File: src/rtl/sobel_rgb_joiner_pkg.sv
// Shared definitions for the Sobel RGB joiner.
// Holds the channel/pixel widths, the frame-counter width, the coordinate
// width helper and the pixel packing function ({B,G,R}, R in the low byte).
package sobel_rgb_joiner_pkg;

  localparam int CHAN_W      = 8;
  localparam int NUM_CHAN    = 3;
  localparam int PIX_W       = NUM_CHAN * CHAN_W;
  localparam int FRAME_CNT_W = 16;

  // Field offsets inside a packed pixel; same layout as the filter's rgb input.
  localparam int R_OFS = 0;
  localparam int G_OFS = 8;
  localparam int B_OFS = 16;

  // Width of a coordinate counter covering 0..n-1 (never narrower than 1 bit).
  function automatic int coordW(input int n);
    return (n <= 2) ? 1 : $clog2(n);
  endfunction

  // ch[0]=R, ch[1]=G, ch[2]=B
  function automatic logic [PIX_W-1:0] packPix(input logic [NUM_CHAN-1:0][CHAN_W-1:0] ch);
    logic [PIX_W-1:0] p;
    p = '0;
    p[R_OFS +: CHAN_W] = ch[0];
    p[G_OFS +: CHAN_W] = ch[1];
    p[B_OFS +: CHAN_W] = ch[2];
    return p;
  endfunction

endpackage

File: src/rtl/sobel_rgb_joiner_chan_fifo.sv
// chan_fifo: single-channel sample FIFO used once per colour channel.
// Ports:
//   clk, rstN          clock, async active-low reset
//   pushVld, pushData  write side; the write is dropped while full
//   pop                read request; ignored while empty
//   popData            head entry (valid while !empty)
//   full, empty        registered status flags
module chan_fifo
  import sobel_rgb_joiner_pkg::*;
#(
  parameter int DEPTH = 4,
  parameter int W     = CHAN_W
) (
  input  logic         clk,
  input  logic         rstN,
  input  logic         pushVld,
  input  logic [W-1:0] pushData,
  input  logic         pop,
  output logic [W-1:0] popData,
  output logic         full,
  output logic         empty
);

  localparam int AW = $clog2(DEPTH);

  logic [W-1:0]  mem [DEPTH];
  logic [AW-1:0] wrPtr, rdPtr;
  logic [AW:0]   count, countNxt;
  logic          doPush, doPop;

  // A full FIFO refuses a push even when a pop frees a slot on the same edge,
  // so full (and the upstream busy) depends only on registered state.
  assign doPush  = pushVld && !full;
  assign doPop   = pop && !empty;
  assign popData = mem[rdPtr];

  always_comb begin
    countNxt = count;
    if (doPush && !doPop)      countNxt = count + 1'b1;
    else if (!doPush && doPop) countNxt = count - 1'b1;
  end

  always_ff @(posedge clk or negedge rstN) begin
    if (!rstN) begin
      wrPtr <= '0;
      rdPtr <= '0;
      count <= '0;
      full  <= 1'b0;
      empty <= 1'b1;
    end else begin
      if (doPush) wrPtr <= wrPtr + 1'b1;
      if (doPop)  rdPtr <= rdPtr + 1'b1;
      count <= countNxt;
      full  <= (countNxt == (AW+1)'(DEPTH));
      empty <= (countNxt == '0);
    end
  end

  // Storage needs no reset; occupancy alone decides what is readable.
  always_ff @(posedge clk) begin
    if (doPush) mem[wrPtr] <= pushData;
  end

endmodule

File: src/rtl/sobel_rgb_joiner.sv
// sobel_rgb_joiner: joins the filter's independent R/G/B sample streams into
// packed 24-bit pixels tagged with raster coordinates and frame markers.
// Ports:
//   i_clk, i_rst                       clock, async active-low reset
//   i_newX_vld/_data/_busy (X=R,G,B)   per-channel input handshake
//   o_pix_busy                         downstream stall
//   o_pix_vld/_data/_x/_y/_last        packed pixel output (registered)
//   o_frame_done                       one-cycle pulse after last pixel leaves
//   o_frame_cnt                        completed frames (wrapping)
module sobel_rgb_joiner
  import sobel_rgb_joiner_pkg::*;
#(
  parameter int IMG_W      = 256,
  parameter int IMG_H      = 256,
  parameter int FIFO_DEPTH = 4,
  localparam int XW = coordW(IMG_W),
  localparam int YW = coordW(IMG_H)
) (
  input  logic                   i_clk,
  input  logic                   i_rst,
  input  logic                   i_newR_vld,
  input  logic [CHAN_W-1:0]      i_newR_data,
  output logic                   i_newR_busy,
  input  logic                   i_newG_vld,
  input  logic [CHAN_W-1:0]      i_newG_data,
  output logic                   i_newG_busy,
  input  logic                   i_newB_vld,
  input  logic [CHAN_W-1:0]      i_newB_data,
  output logic                   i_newB_busy,
  input  logic                   o_pix_busy,
  output logic                   o_pix_vld,
  output logic [PIX_W-1:0]       o_pix_data,
  output logic [XW-1:0]          o_pix_x,
  output logic [YW-1:0]          o_pix_y,
  output logic                   o_pix_last,
  output logic                   o_frame_done,
  output logic [FRAME_CNT_W-1:0] o_frame_cnt
);

  // Channel index 0=R, 1=G, 2=B throughout.
  logic [NUM_CHAN-1:0]             chVld, chFull, chEmpty;
  logic [NUM_CHAN-1:0][CHAN_W-1:0] chData, chHead;

  assign chVld  = {i_newB_vld, i_newG_vld, i_newR_vld};
  assign chData = {i_newB_data, i_newG_data, i_newR_data};
  assign i_newR_busy = chFull[0];
  assign i_newG_busy = chFull[1];
  assign i_newB_busy = chFull[2];

  logic outFree, load, xfer, atXEnd, atYEnd;
  logic [XW-1:0] x;
  logic [YW-1:0] y;

  assign outFree = !o_pix_vld || !o_pix_busy;
  assign load    = outFree && !(|chEmpty);
  assign xfer    = o_pix_vld && !o_pix_busy;
  assign atXEnd  = (x == XW'(IMG_W - 1));
  assign atYEnd  = (y == YW'(IMG_H - 1));

  for (genvar c = 0; c < NUM_CHAN; c++) begin : gChan
    chan_fifo #(.DEPTH(FIFO_DEPTH), .W(CHAN_W)) uFifo (
      .clk      (i_clk),
      .rstN     (i_rst),
      .pushVld  (chVld[c]),
      .pushData (chData[c]),
      .pop      (load),
      .popData  (chHead[c]),
      .full     (chFull[c]),
      .empty    (chEmpty[c])
    );
  end

  // Coordinates advance on each load: every loaded pixel leaves through exactly
  // one output transfer, so x/y always name the next pixel to be loaded.
  always_ff @(posedge i_clk or negedge i_rst) begin
    if (!i_rst) begin
      x            <= '0;
      y            <= '0;
      o_pix_vld    <= 1'b0;
      o_pix_data   <= '0;
      o_pix_x      <= '0;
      o_pix_y      <= '0;
      o_pix_last   <= 1'b0;
      o_frame_done <= 1'b0;
      o_frame_cnt  <= '0;
    end else begin
      if (load) begin
        o_pix_vld  <= 1'b1;
        o_pix_data <= packPix(chHead);
        o_pix_x    <= x;
        o_pix_y    <= y;
        o_pix_last <= atXEnd && atYEnd;
        x <= atXEnd ? '0 : x + 1'b1;
        if (atXEnd) y <= atYEnd ? '0 : y + 1'b1;
      end else if (outFree) begin
        o_pix_vld <= 1'b0;
      end
      o_frame_done <= xfer && o_pix_last;
      if (xfer && o_pix_last) o_frame_cnt <= o_frame_cnt + 1'b1;
    end
  end

endmodule
File: config.mk
export PLATFORM = ihp-sg13g2
export DESIGN_NAME = sobel_rgb_joiner
export DESIGN_NICKNAME = d
export VERILOG_FILES = /design/src/rtl/sobel_rgb_joiner_pkg.sv /design/src/rtl/sobel_rgb_joiner_chan_fifo.sv /design/src/rtl/sobel_rgb_joiner.sv
export SDC_FILE = /design/constraint.sdc
export NUM_CORES = 1
export LEC_CHECK = 0
export BUFFER_PORTS_ARGS = -buffer_cell sg13g2_buf_4
export CAP_MARGIN = 0
export CORE_ASPECT_RATIO = 1.25
export CORE_MARGIN = 20
export CORE_UTILIZATION = 50
export DETAILED_ROUTE_END_ITERATION = 8
export GPL_TIMING_DRIVEN = 0
export PLACE_DENSITY_LB_ADDON = 0.1
export SYNTH_ARGS = -nofsm -noshare
export SYNTH_HDL_FRONTEND = slang
export SYNTH_HIERARCHICAL = 1
export SYNTH_SLANG_ARGS = --single-unit
File: constraint.sdc
create_clock -name i_clk -period 3.8 [get_ports i_clk]
set_input_delay 0.38 -clock i_clk [delete_from_list [all_inputs] [get_ports i_clk]]
set_output_delay 0.38 -clock i_clk [all_outputs]
set_load 0.02 [all_outputs]
After elaboration in Yosys (flattened, before gate mapping)
Memories as Yosys holds them, arrays and structs flattened. A register that Yosys moved wholly into a read port is not among the register bits.
Cells that the tools add are included.
Storage, ports and cells
  memories: 3
  output and inout port bits: 62
  bits of input ports: 30
  word-level logic and storage cells: 103
  RAM bits: 96
  register bits: 78
Cells by class
  muxes and demuxes: 16
  add/subtract/negate cells: 15
  reductions and logical operators: 41
  equal/unequal tests: 5
Memories
  gChan[0].uFifo.mem: words 4, bits a word 8, read ports 1, clocked after Yosys merged registers in 1, write ports 1, line sobel_rgb_joiner_chan_fifo.sv:26  | logic [W-1:0] mem [DEPTH];
  gChan[1].uFifo.mem: words 4, bits a word 8, read ports 1, clocked after Yosys merged registers in 1, write ports 1, line sobel_rgb_joiner_chan_fifo.sv:26
  gChan[2].uFifo.mem: words 4, bits a word 8, read ports 1, clocked after Yosys merged registers in 1, write ports 1, line sobel_rgb_joiner_chan_fifo.sv:26
Operators by type and width (count)
  zero test 1 bit: 18
  two-way mux 3 bit: 6
  adder 16 x 1 -> 16 bit (second input constant): 1
  adder 8 x 1 -> 8 bit (second input constant): 2
  equality test 8 bit (second input constant): 2
  logical AND 1 bit: 16
  two-way mux 8 bit: 2
  adder 2 x 1 -> 2 bit (second input constant): 6
  adder 3 x 1 -> 3 bit (second input constant): 3
  equality test 3 bit (second input constant): 3
  zero test 3 bit: 3
  subtractor 3 x 1 -> 3 bit (second input constant): 3
  two-way mux 1 bit: 8
  OR reduction 3 bit: 1
  AND reduction 2 bit: 1
  nonzero test 2 bit: 1
  logical OR 1 bit: 1

Logic depth before layout (Yosys ltp)
Gate-level depths: netlist (run 1).
  depth in word-level cells: 8
  depth in mapped cells: 10
  depth with buffers taken out: 7

Hierarchy
Netlist (run 1), hierarchy kept.
By module, submodules not included
  chan_fifo: area each 3314.8 µm², instances 3, cells each 121, sequential area each 2008.5 µm²
  sobel_rgb_joiner: area each 5441.4 µm², instances 1, cells each 210, sequential area each 3674.2 µm²

Worst setup path before layout (run 1)
OpenSTA, ideal clock, no wires.
  path kind: in2reg
  start: input o_pix_busy
  end: register gChan[0].uFifo.count[2]
  required time: 3674 ps
  setup time: 126 ps
  stages: 8
  data arrival time: 1466 ps
  setup slack: 2208 ps
  buffers on the path: 2
  path through: and2_1 > nor3_1 > buf_1 > buf_1 > nand2_1 > and4_1 > a21oi_1 > xnor2_1
On the way
  longest elaborated chain between the ends: 7
  elaborated cells on any way between the ends: 9
  classes of those cells: mux (2); reduce/logical (7)
RTL lines
  from (decl): line sobel_rgb_joiner.sv:30  | input logic o_pix_busy,
  zero test 1 bit (*): line sobel_rgb_joiner.sv:54  | assign outFree = !o_pix_vld || !o_pix_busy;
  logical OR 1 bit (*): line sobel_rgb_joiner.sv:54
  logical AND 1 bit (*): line sobel_rgb_joiner.sv:55  | assign load = outFree && !(|chEmpty);
  via load: line sobel_rgb_joiner.sv:50  | logic outFree, load, xfer, atXEnd, atYEnd;
  logical AND 1 bit (*): line sobel_rgb_joiner_chan_fifo.sv:34  | assign doPop = pop && !empty;
  logical AND 1 bit / zero test 1 bit (equally long branches): line sobel_rgb_joiner_chan_fifo.sv:40, sobel_rgb_joiner_chan_fifo.sv:39
  two-way mux 3 bit / logical AND 1 bit (equally long branches): line sobel_rgb_joiner_chan_fifo.sv:40, sobel_rgb_joiner_chan_fifo.sv:39
  two-way mux 3 bit (*): line sobel_rgb_joiner_chan_fifo.sv:39  | if (doPush && !doPop) countNxt = count + 1'b1;
  via gChan[0].uFifo.countNxt[2]: line sobel_rgb_joiner_chan_fifo.sv:28  | logic [AW:0] count, countNxt;
  to (signal assigned): line sobel_rgb_joiner_chan_fifo.sv:53  | count <= countNxt;
  to (decl): line sobel_rgb_joiner_chan_fifo.sv:28
Mark *: on every way through the listed nets, which the timed path passes. The rest lies on a longest branch.
A chain may end at the register's enable or synchronous reset.

Final worst setup path (run 1)
  start: register gChan[2].uFifo.empty
  end: register gChan[2].uFifo.empty
On the way
  longest elaborated chain between the ends: 8
  elaborated cells on any way between the ends: 11
  classes of those cells: mux (2); reduce/logical (9)
RTL lines
  from (decl): line sobel_rgb_joiner_chan_fifo.sv:21  | output logic empty
  from (signal assigned): line sobel_rgb_joiner_chan_fifo.sv:55  | empty <= (countNxt == '0);
  OR reduction 3 bit (*): line sobel_rgb_joiner.sv:55
  zero test 1 bit (*): line sobel_rgb_joiner.sv:55
  logical AND 1 bit (*): line sobel_rgb_joiner.sv:55
  via load: line sobel_rgb_joiner.sv:50
  logical AND 1 bit (*): line sobel_rgb_joiner_chan_fifo.sv:34
  logical AND 1 bit / zero test 1 bit (equally long branches): line sobel_rgb_joiner_chan_fifo.sv:40, sobel_rgb_joiner_chan_fifo.sv:39
  two-way mux 3 bit / logical AND 1 bit (equally long branches): line sobel_rgb_joiner_chan_fifo.sv:40, sobel_rgb_joiner_chan_fifo.sv:39
  two-way mux 3 bit (*): line sobel_rgb_joiner_chan_fifo.sv:39
  zero test 3 bit (*): line sobel_rgb_joiner_chan_fifo.sv:55
Marked as above.

==> results of run 1 <==
-- cells in the final DEF (no fill, tap or decap), types with 4 or more instances in the layout --
| cell type | n |
|---|---|
| xor2_1 | 6 |
| a22oi_1 | 9 |
| buf_2 | 4 |
| tiehi | 96 |
| buf_1 | 47 |
| dfrbpq_1 | 198 |
| nor4_1 | 4 |
| nand2b_1 | 7 |
| and2_1 | 7 |
| nand2_1 | 17 |
| nor2_1 | 14 |
| nand4_1 | 9 |
| buf_16 | 16 |
| nand3_1 | 11 |
| xnor2_1 | 50 |
| nor2_2 | 6 |
| and4_1 | 6 |
| buf_4 | 91 |
| nor3_1 | 8 |
| nor3_2 | 6 |
| mux2_1 | 135 |
| mux4_1 | 24 |
| buf_8 | 33 |
| inv_1 | 18 |
-- cells by family after synthesis --
group | count (synthesis)
xor gates and xnor gates | 56
buffers and inverters | 29
other | 3
AOI/OAI and AO/OA | 14
and+or+nand+nor | 114
DFF | 198
muxes | 159
-- report_power, final --
part / total, uW / switching [uW] / internal [uW]
Clock: 1870 / 616 / 1250
Combinational: 2010 / 792 / 1220
Sequential: 4360 / 341 / 4020
-- area by class of cell --
cell class | count | area (sq um)
buffer | 17 | 131
clock buffer | 49 | 1500
clock inverter | 6 | 32.7
fill | 1384 | 11000
inverter | 12 | 65.3
multi-input combinational | 343 | 5470
sequential | 198 | 9700
tie | 96 | 697
timing repair buffer | 125 | 1570
-- through the flow --
step                instances  worst slack [ps]
global placement          757              1740
CTS                       846              1680
floorplan                 666              2210
finish                    846              1720
detailed placement        791              1490
global route              846              1460
-- path summary, 6_finish.rpt --
kind / startpoint / end / cells after the start
setup / recovery: gChan[2].uFifo/empty$_DFF_PN1_ / gChan[2].uFifo/empty$_DFF_PN1_ / 12
hold / removal: i_newR_data[3] / gChan[0].uFifo/mem[0][3]$_DFFE_PP_ / 2
setup reg to reg: gChan[2].uFifo/empty$_DFF_PN1_ / gChan[2].uFifo/empty$_DFF_PN1_ / 12
hold reg to reg: o_frame_cnt[15]$_DFFE_PN0P_ / o_frame_cnt[15]$_DFFE_PN0P_ / 1
max in group asynchronous: i_rst / o_frame_cnt[10]$_DFFE_PN0P_ / 6
min in group asynchronous: i_rst / o_pix_data[6]$_DFFE_PN0P_ / 3
-- flip-flops by register name, indices dropped and copies added (netlist names) --
signal,cells
o_pix_x,8
gChan.uFifo/mem,96
x,8
gChan.uFifo/rdPtr,6
gChan.uFifo/count,9
gChan.uFifo/wrPtr,6
y,8
o_pix_data,24
o_pix_last,1
gChan.uFifo/full,3
o_frame_done,1
o_frame_cnt,16
o_pix_y,8
gChan.uFifo/empty,3
o_pix_vld,1
-- per-layer routing --
layer,share of wire,GRT usage,wire length (um)
Metal5,0,0,0
Metal4,0.0095,0.000579,242
Metal3,0.43,0.116,11100
Metal2,0.56,0.196,14200
-- critical path, stage by stage (launching register included) --
cell and delay [ps]:
dfrbpq_1 190, inv_1 40, or2_1 130, nor3_1 100, buf_1 120, buf_1 170, buf_1 100, buf_1 230
buf_1 260, nand2_1 230, and4_1 180, a22oi_1 90, nor2b_1 110
==> results.sh, run 1 <==
export IMPL_critPathCaptureType="flop"
export IMPL_synth_warnings=6
export IMPL_synth_avg_cell_area_sq_um=26.9
export IMPL_cp_start_kind="flop"
export IMPL_synth_compound_area_frac=0.00929
export IMPL_cts_buffer_depth=3
export IMPL_clk_pin_slew_ps=30
export IMPL_holdBufCountCts=0
export IMPL_crit_type="reg -> reg"
export IMPL_setup_viol=0
export IMPL_clk_latency_ps=370
export IMPL_status="finished, violations left"
export IMPL_cts_tree="built"
export IMPL_whs_ps=211
export IMPL_rrSetupSlack_ps=1720
export IMPL_io_pins=92
export IMPL_max_slew_worst_pin_slew_ps=500
export IMPL_timing_final_crit_share=0.546
export IMPL_drt_iter0_drc=207
export IMPL_route_detailed_drc=0
export IMPL_place_hpwl_mm=18.4
export IMPL_synth_area_leaders="dfrbpq_1, mux2_1, mux4_1"
export IMPL_finalClockSkew_ps=5.53
export IMPL_worstPathRequired_ps=4040
export IMPL_cap_violations=0
export IMPL_fanout_violations=1
export IMPL_synthFlopType="dfrbpq_1"
export IMPL_synth_area_mux_share=0.219
export IMPL_p_per_area_mw_per_mm2=430
export IMPL_synth_xor_area_frac=0.0528
export IMPL_slew_headroom=0.801
export IMPL_rsz0062_at_grt="false"
export IMPL_viasPerCell=6.02
export IMPL_dieHeight_um=236
export IMPL_ys_types=31
export IMPL_synth_simple_area_share=0.0746
export IMPL_syn_to_final_growth_pct=24.6
export IMPL_cts_sinks=198
export IMPL_htree_levels=5
export IMPL_ctsResizeCount=0
export IMPL_tns_ps=0
export IMPL_grt_pass1_vias=5694
export IMPL_finalPower_uw=8240
export IMPL_synth_most_common_cell="dfrbpq_1"
export IMPL_grt_remaining_overflow=0
export IMPL_cts_root_buffer="buf_8"
export IMPL_max_freq_mhz=482
export IMPL_syn_inst=573
export IMPL_cp_max_fo=8
export IMPL_drive_above_1_share=0.196
export IMPL_yosysSeqAreaShare=0.630
export IMPL_violations="max-fanout violations"
export IMPL_synth_largest_area_cell="dfrbpq_1"
export IMPL_wl_mm=25.5
export IMPL_ant_nets=0
export IMPL_finalMaxSlewViolations=0
export IMPL_drt_first_pass_iters=4
export IMPL_num_rows=51
export IMPL_diodes=0
export IMPL_place_congestion=0.521
export IMPL_period_minus_slack_ps=2080
export IMPL_tapCellCount=0
export IMPL_hold_path_class="in -> reg"
export IMPL_post_route_util=0.635
export IMPL_die_x_um=197
export IMPL_netlist_area_leader_share=0.630
export IMPL_via_count=5097
export IMPL_cts_setup_buffers=0
export IMPL_p_leak_uw=0.840
export IMPL_peakVddDrop_uv=4500
export IMPL_start_util=0.510
export IMPL_wire_per_inst_um=30.2
export IMPL_final_nets=872
export IMPL_coreArea_sq_mm=0.0302
export IMPL_ys_top_cells_by_count="dfrbpq_1, mux2_1, xnor2_1, mux4_1, nand2_1"
export IMPL_syn_area_sq_mm=0.0154
export IMPL_antenna_found_initial=0
export IMPL_grt_pass1_wl_mm=40.3
export IMPL_io_buffers=91
export IMPL_grt_usage=0.0758
export IMPL_synth_comb_area_leader="multiplexers"
export IMPL_hold_viol=0
export IMPL_place_area_sq_mm=0.0176
export IMPL_ys_seq_elements=198
export IMPL_cts_buffers=49
export IMPL_grt_max_degree=17
export IMPL_final_area_sq_mm=0.0192
export IMPL_die_area_sq_mm=0.0465
export IMPL_worstPathArrival_ps=2320
Note: power is estimated with default switching activity, not from simulation.
==> inputs of run 2 (changes only) <==
Clock period 3.8 ns to 1.83 ns, I/O delays scaled along.
==> run 2 against run 1 <==
  * The flow still finishes with violations (max-fanout violations)
  * Sequential power rose by 110%
  * Die area did not move
  * Largest cell class unchanged
  * Critical path type unchanged
  * Sequential share of layout area fell by 0.97 points
==> results.sh, run 2 (synthesized netlist as in run 1, its figures left out) <==
export IMPL_status="finished, violations left"
export IMPL_violations="max-fanout violations"
export IMPL_cts_tree="built"
export IMPL_period_minus_slack_ps=1690
export IMPL_final_area_sq_mm=0.0195
export IMPL_preCtsSetupSlack_ps=-286
export IMPL_cap_violations=0
export IMPL_grt_pass1_vias=5746
export IMPL_nFillCells=1351
export IMPL_top_register="gChan.uFifo/mem"
export IMPL_timing_final_crit_share=0.923
export IMPL_place_area_sq_mm=0.0176
export IMPL_p_leak_uw=0.827
export IMPL_largest_register_ffs=96
export IMPL_num_rows=51
export IMPL_htree_levels=5
export IMPL_cp_start_kind="flop"
export IMPL_dp_cells=791
export IMPL_dieHeight_um=236
export IMPL_io_pins=92
export IMPL_cp_buffers_inverters=6
export IMPL_viasPerCell=5.91
export IMPL_cp_slowest_cell="dfrbpq_1"
export IMPL_clk_pin_slew_ps=30
export IMPL_cts_sinks=198
export IMPL_hold_viol=0
export IMPL_crit_path_max_incr_delay_ps=200
export IMPL_finalClockSkew_ps=5.25
export IMPL_rsz0062_at_grt="false"
export IMPL_grt_max_degree=17
export IMPL_die_x_um=197
export IMPL_reg_top3="gChan.uFifo/mem (96), o_pix_data (24), o_frame_cnt (16)"
export IMPL_final_nets=893
export IMPL_worstPathRequired_ps=2070
export IMPL_crit_type="reg -> reg"
export IMPL_max_slew_worst_pin_slew_ps=519
export IMPL_place_hpwl_mm=18.4
export IMPL_cts_root_buffer="buf_8"
export IMPL_critPathCaptureType="flop"
export IMPL_mostFrequentLayoutCells="dfrbpq_1, mux2_1, tiehi"
export IMPL_drt_iter0_drc=202
export IMPL_grt_pass1_wl_mm=40.4
export IMPL_grt_usage=0.0758
export IMPL_clk_latency_ps=370
export IMPL_route_detailed_drc=0
export IMPL_critical_path_top_delay_family="buffers and inverters"
export IMPL_setup_slack_ps=141
export IMPL_grt_remaining_overflow=0
export IMPL_io_buffers=91
export IMPL_tapCellCount=0
export IMPL_coreArea_sq_mm=0.0302
export IMPL_setup_viol=0
export IMPL_drt_first_pass_iters=4
export IMPL_die_area_sq_mm=0.0465
export IMPL_via_count=5125
export IMPL_antenna_found_initial=0
export IMPL_final_common_cell="dfrbpq_1"
export IMPL_cp_max_fo=8
export IMPL_syn_to_final_growth_pct=27.0
export IMPL_drive_above_1_share=0.197
export IMPL_cts_buffers=49
export IMPL_ant_nets=0
export IMPL_place_congestion=0.521
export IMPL_finalMaxSlewViolations=0
export IMPL_slew_headroom=0.793
export IMPL_max_freq_mhz=592
export IMPL_fanout_violations=1
export IMPL_start_util=0.510
export IMPL_cts_buffer_depth=3
export IMPL_cp_cell_sequence="inv_1 -> or2_1 -> nor3_1 -> buf_1 -> buf_2 -> buf_4 -> buf_4 -> and2_1 -> buf_1 -> nor2_1 -> a22oi_1 -> xnor2_1"
export IMPL_p_per_area_mw_per_mm2=878
export IMPL_final_cells=867
export IMPL_wire_per_inst_um=29.5
export IMPL_hold_path_class="in -> reg"
export IMPL_diodes=0
export IMPL_wl_mm=25.6
export IMPL_worstPathArrival_ps=1930
export IMPL_peakVddDrop_uv=12200
export IMPL_whs_ps=22.1
## run 2: final cells by class
class                      count  area (sq um)  area share
buffer                        17           138     0.00706
tie                           96           697      0.0357
timing repair buffer         146          1930      0.0987
clock buffer                  49          1500      0.0770
multi-input combinational    343          5480       0.280
sequential                   198          9700       0.496
inverter                      12          65.3     0.00334
clock inverter                 6          32.7     0.00167
## run 2: path summary, 6_finish.rpt
| kind | slack, ps | startpoint | cells after the start | end |
|---|---|---|---|---|
| setup / recovery | 140 | gChan[2].uFifo/empty$_DFF_PN1_ | 12 | gChan[2].uFifo/count[1]$_DFF_PN0_ |
| hold / removal | 20 | i_newR_vld | 3 | gChan[0].uFifo/wrPtr[0]$_DFFE_PN0P_ |
| setup reg to reg | 140 | gChan[2].uFifo/empty$_DFF_PN1_ | 12 | gChan[2].uFifo/count[1]$_DFF_PN0_ |
| hold reg to reg | 280 | o_frame_cnt[15]$_DFFE_PN0P_ | 1 | o_frame_cnt[15]$_DFFE_PN0P_ |
| max in group asynchronous | 740 | i_rst | 6 | o_frame_cnt[10]$_DFFE_PN0P_ |
| min in group asynchronous | 360 | i_rst | 3 | o_pix_data[6]$_DFFE_PN0P_ |
## run 2: repair_timing
item                                    CTS  global route
setup buffers                             0             0
gates resized for setup                   3             4
hold endpoints to repair                 24            20
endpoints found under the setup margin   16             8
hold buffers                             14             8
## run 2: worst min-delay path: cells and delay by family
kind / cells / cell delay, ps
xor+xnor: 1 / 60
simple gates: 1 / 60
buf+inv: 1 / 60
## run 2: routing by layer
metal	vias to the layer above	wire, um	track usage
Metal4	0	255	0.000579
Metal2	2360	14300	0.197
Metal3	43	11000	0.116
Metal1	2722	-	-
Metal5	-	0	0
## run 2: through the flow
stage	total power, uW	utilization	TNS, ps
floorplan	11900	-	0
global placement	13100	0.576	-224
detailed placement	13300	0.584	-2640
CTS	17300	0.643	0
global route	17900	0.648	0
finish	17200	0.648	0
## run 2: report_power, final
| group | total, uW | switching, uW | internal [uW] |
|---|---|---|---|
| Combinational | 4220 | 1650 | 2570 |
| Clock | 3880 | 1280 | 2600 |
| Sequential | 9060 | 709 | 8350 |
==> inputs of run 3 (changes only) <==
Settings changed: ABC_AREA set to 1.
==> run 3 against run 2 <==
  * Clock skew up 1.5 ps
  * Highest routed layer unchanged
  * Utilization shrank 0.95 points
  * Fmax is 4.2% higher
  * Synthesized cell count rose by 59%
  * The flow still finishes with violations (max-fanout violations)
==> results.sh, run 3 <==
export IMPL_ys_top_cells_by_count="nand2_1, dfrbpq_1, o21ai_1, inv_1, a21oi_1"
export IMPL_dr_wl_metal3_mm=12.7
export IMPL_cp_max_fo=5
export IMPL_drt_first_pass_iters=4
export IMPL_hold_path_class="in -> reg"
export IMPL_cts_sinks=198
export IMPL_synth_warnings=6
export IMPL_place_hpwl_mm=22.1
export IMPL_whs_path_depth=3
export IMPL_grt_max_degree=17
export IMPL_io_buffers=91
export IMPL_metal2Wirelength_mm=16.4
export IMPL_route_detailed_drc=0
export IMPL_diodes=0
export IMPL_rr_endpoint="o_frame_cnt[15]$_DFFE_PN0P_"
export IMPL_synth_largest_area_cell="dfrbpq_1"
export IMPL_netlist_area_leader_share=0.598
export IMPL_clk_latency_ps=370
export IMPL_period_minus_slack_ps=1620
export IMPL_hold_viol=0
export IMPL_io_pins=92
export IMPL_nFillCells=1595
export IMPL_p_per_area_mw_per_mm2=875
export IMPL_crit_reg2reg_launch="o_frame_cnt[1]$_DFFE_PN0P_"
export IMPL_cp_start_kind="flop"
export IMPL_max_freq_mhz=617
export IMPL_mostFrequentLayoutCells="nand2_1, dfrbpq_1, o21ai_1"
export IMPL_finalClockSkew_ps=6.70
export IMPL_viasPerCell=5.60
export IMPL_worstPathRequired_ps=2080
export IMPL_final_common_cell="nand2_1"
export IMPL_yosysSeqAreaShare=0.598
export IMPL_synth_most_common_cell="nand2_1"
export IMPL_antenna_found_initial=0
export IMPL_peakVddDrop_uv=10500
export IMPL_htree_levels=5
export IMPL_max_slew_worst_pin_slew_ps=317
export IMPL_synth_area_leaders="dfrbpq_1, nand2_1, o21ai_1"
export IMPL_cts_buffers=49
export IMPL_timing_final_crit_share=0.886
export IMPL_syn_area_sq_mm=0.0162
export IMPL_top_layer="Metal4"
export IMPL_final_nets=1231
export IMPL_via_count=6752
export IMPL_synthFlopType="dfrbpq_1"
export IMPL_dieHeight_um=241
export IMPL_drt_iter0_drc=243
export IMPL_slew_headroom=0.873
export IMPL_grt_pass1_wl_mm=46.6
export IMPL_largest_register_ffs=96
export IMPL_grt_remaining_overflow=0
export IMPL_seqCellArea_sq_mm=0.00970
export IMPL_place_area_sq_mm=0.0186
export IMPL_ant_nets=0
export IMPL_cts_buffer_depth=3
export IMPL_crit_type="reg -> reg"
export IMPL_tapCellCount=0
export IMPL_num_rows=52
export IMPL_coreArea_sq_mm=0.0316
export IMPL_syn_to_final_growth_pct=24.4
export IMPL_rsz0062_at_grt="false"
export IMPL_syn_inst=911
export IMPL_ys_types=26
export IMPL_critPathCaptureType="flop"
export IMPL_multiInputGateArea_sq_mm=0.00543
export IMPL_reg_top3="gChan.uFifo/mem (96), o_pix_data (24), o_frame_cnt (16)"
export IMPL_drive_above_1_share=0.174
export IMPL_cts_root_buffer="buf_8"
export IMPL_final_area_sq_mm=0.0202
export IMPL_cts_tree="built"
export IMPL_setup_viol=0
export IMPL_grt_pass1_vias=7001
export IMPL_p_leak_uw=0.851
export IMPL_die_x_um=201
export IMPL_wire_per_inst_um=24.7
export IMPL_hold_path_end="gChan[1].uFifo/mem[2][2]$_DFFE_PP_"
export IMPL_tns_ps=0
export IMPL_wl_mm=29.8
export IMPL_start_util=0.513
export IMPL_die_area_sq_mm=0.0485
export IMPL_synth_avg_cell_area_sq_um=17.8
export IMPL_violations="max-fanout violations"
export IMPL_dr_wl_metal4_um=742
export IMPL_clk_pin_slew_ps=30
export IMPL_place_congestion=0.497
export IMPL_worstPathArrival_ps=1870
export IMPL_rr_worst_depth=8
export IMPL_grt_usage=0.0831
export IMPL_ys_seq_elements=198
export IMPL_top_register="gChan.uFifo/mem"
export IMPL_fanout_violations=1
export IMPL_finalMaxSlewViolations=0
export IMPL_cap_violations=0
export IMPL_hold_start="i_newG_data[2]"
export IMPL_rrSetupSlack_ps=210
export IMPL_status="finished, violations left"
==> run 3: cell types whose count changed in the layout (fill, tap and decap cells not counted), moves of 21 or more <==
cell | before | now
mux2_1 | 135 | 28
nand2_1 | 15 | 206
inv_1 | 18 | 84
o21ai_1 | 2 | 113
mux4_1 | 24 | 0
a21oi_1 | 3 | 56
dlygate4sd3_1 | 22 | 1
nand3_1 | 11 | 35
==> run 3: per-stage QoR <==
| stage | utilization | instances | hold WS [ps] | setup WS (ps) | total power (uW) |
|---|---|---|---|---|---|
| final | 0.638 | 1205 | 40.3 | 209 | 17700 |
| after floorplan | - | 1004 | 249 | 406 | 12000 |
| after global routing | 0.638 | 1205 | 29.4 | 11.3 | 18600 |
| after detailed placement | 0.588 | 1146 | 279 | -5.53 | 13800 |
| after CTS | 0.637 | 1202 | 21.8 | 80.6 | 17700 |
| after global placement | 0.576 | 1095 | 270 | 202 | 13500 |
==> run 3: kinds of logic after synthesis <==
| group | synth area share |
|---|---|
| flip-flops | 0.598 |
| multiplexers | 0.0313 |
| AND/OR/NAND/NOR | 0.160 |
| AO/OA/AOI/OAI | 0.111 |
| XOR/XNOR | 0.0322 |
| other | 0.00134 |
| buffers and inverters | 0.0659 |
==> run 3: metal layers <==
metal | GRT usage | up-vias
Metal3 | 0.127 | 101
Metal2 | 0.213 | 3023
Metal5 | 0 | -
Metal4 | 0.000451 | 0
Metal1 | - | 3628
==> run 3: worst max path at each step <==
stage	cells after the start	endpoint	slack (ps)	startpoint
after floorplan	8	o_frame_cnt[15]$_DFFE_PN0P_	410	o_frame_cnt[1]$_DFFE_PN0P_
after global placement	13	gChan[0].uFifo/full$_DFF_PN0_	200	gChan[1].uFifo/empty$_DFF_PN1_
after detailed placement	13	gChan[2].uFifo/empty$_DFF_PN1_	-6	gChan[1].uFifo/empty$_DFF_PN1_
after CTS	15	gChan[0].uFifo/full$_DFF_PN0_	80	gChan[2].uFifo/empty$_DFF_PN1_
after global routing	15	gChan[0].uFifo/full$_DFF_PN0_	10	gChan[1].uFifo/empty$_DFF_PN1_
final	8	o_frame_cnt[15]$_DFFE_PN0P_	210	o_frame_cnt[1]$_DFFE_PN0P_
==> run 3: repair_timing <==
action                     4_1_cts  5_1_grt
resized for setup                1        3
setup endpoints to repair        3        8
hold endpoints to repair         1        0
hold buffers                     1        0
pin swaps                        0        0
setup buffers                    0        3
==> run 3: report_power, final <==
| group | internal (uW) | total (uW) | switching, uW |
|---|---|---|---|
| sequential | 8330 | 8950 | 619 |
| combinational | 2130 | 4810 | 2680 |
| clock | 2600 | 3900 | 1300 |
| total | 13100 | 17700 | 4600 |
==> run 3: area by class of cell <==
class	instances	share of cell area
tie cells	96	0.0345
multi-input cells	584	0.269
flip-flops and latches	198	0.481
clock buffers	49	0.0746
inverters	86	0.0243
plain buffers	40	0.0287
repair buffers	146	0.0862
clock inverters	6	0.00162
==> run 3: worst max-delay path, stage by stage, from the launching register on <==
cell	delay (ps)
dfrbpq_1	230
nand2_1	70
nor3_1	100
nand4_1	210
nor3_2	180
nand3_1	230
nor3_2	220
nand3_1	130
xnor2_1	120
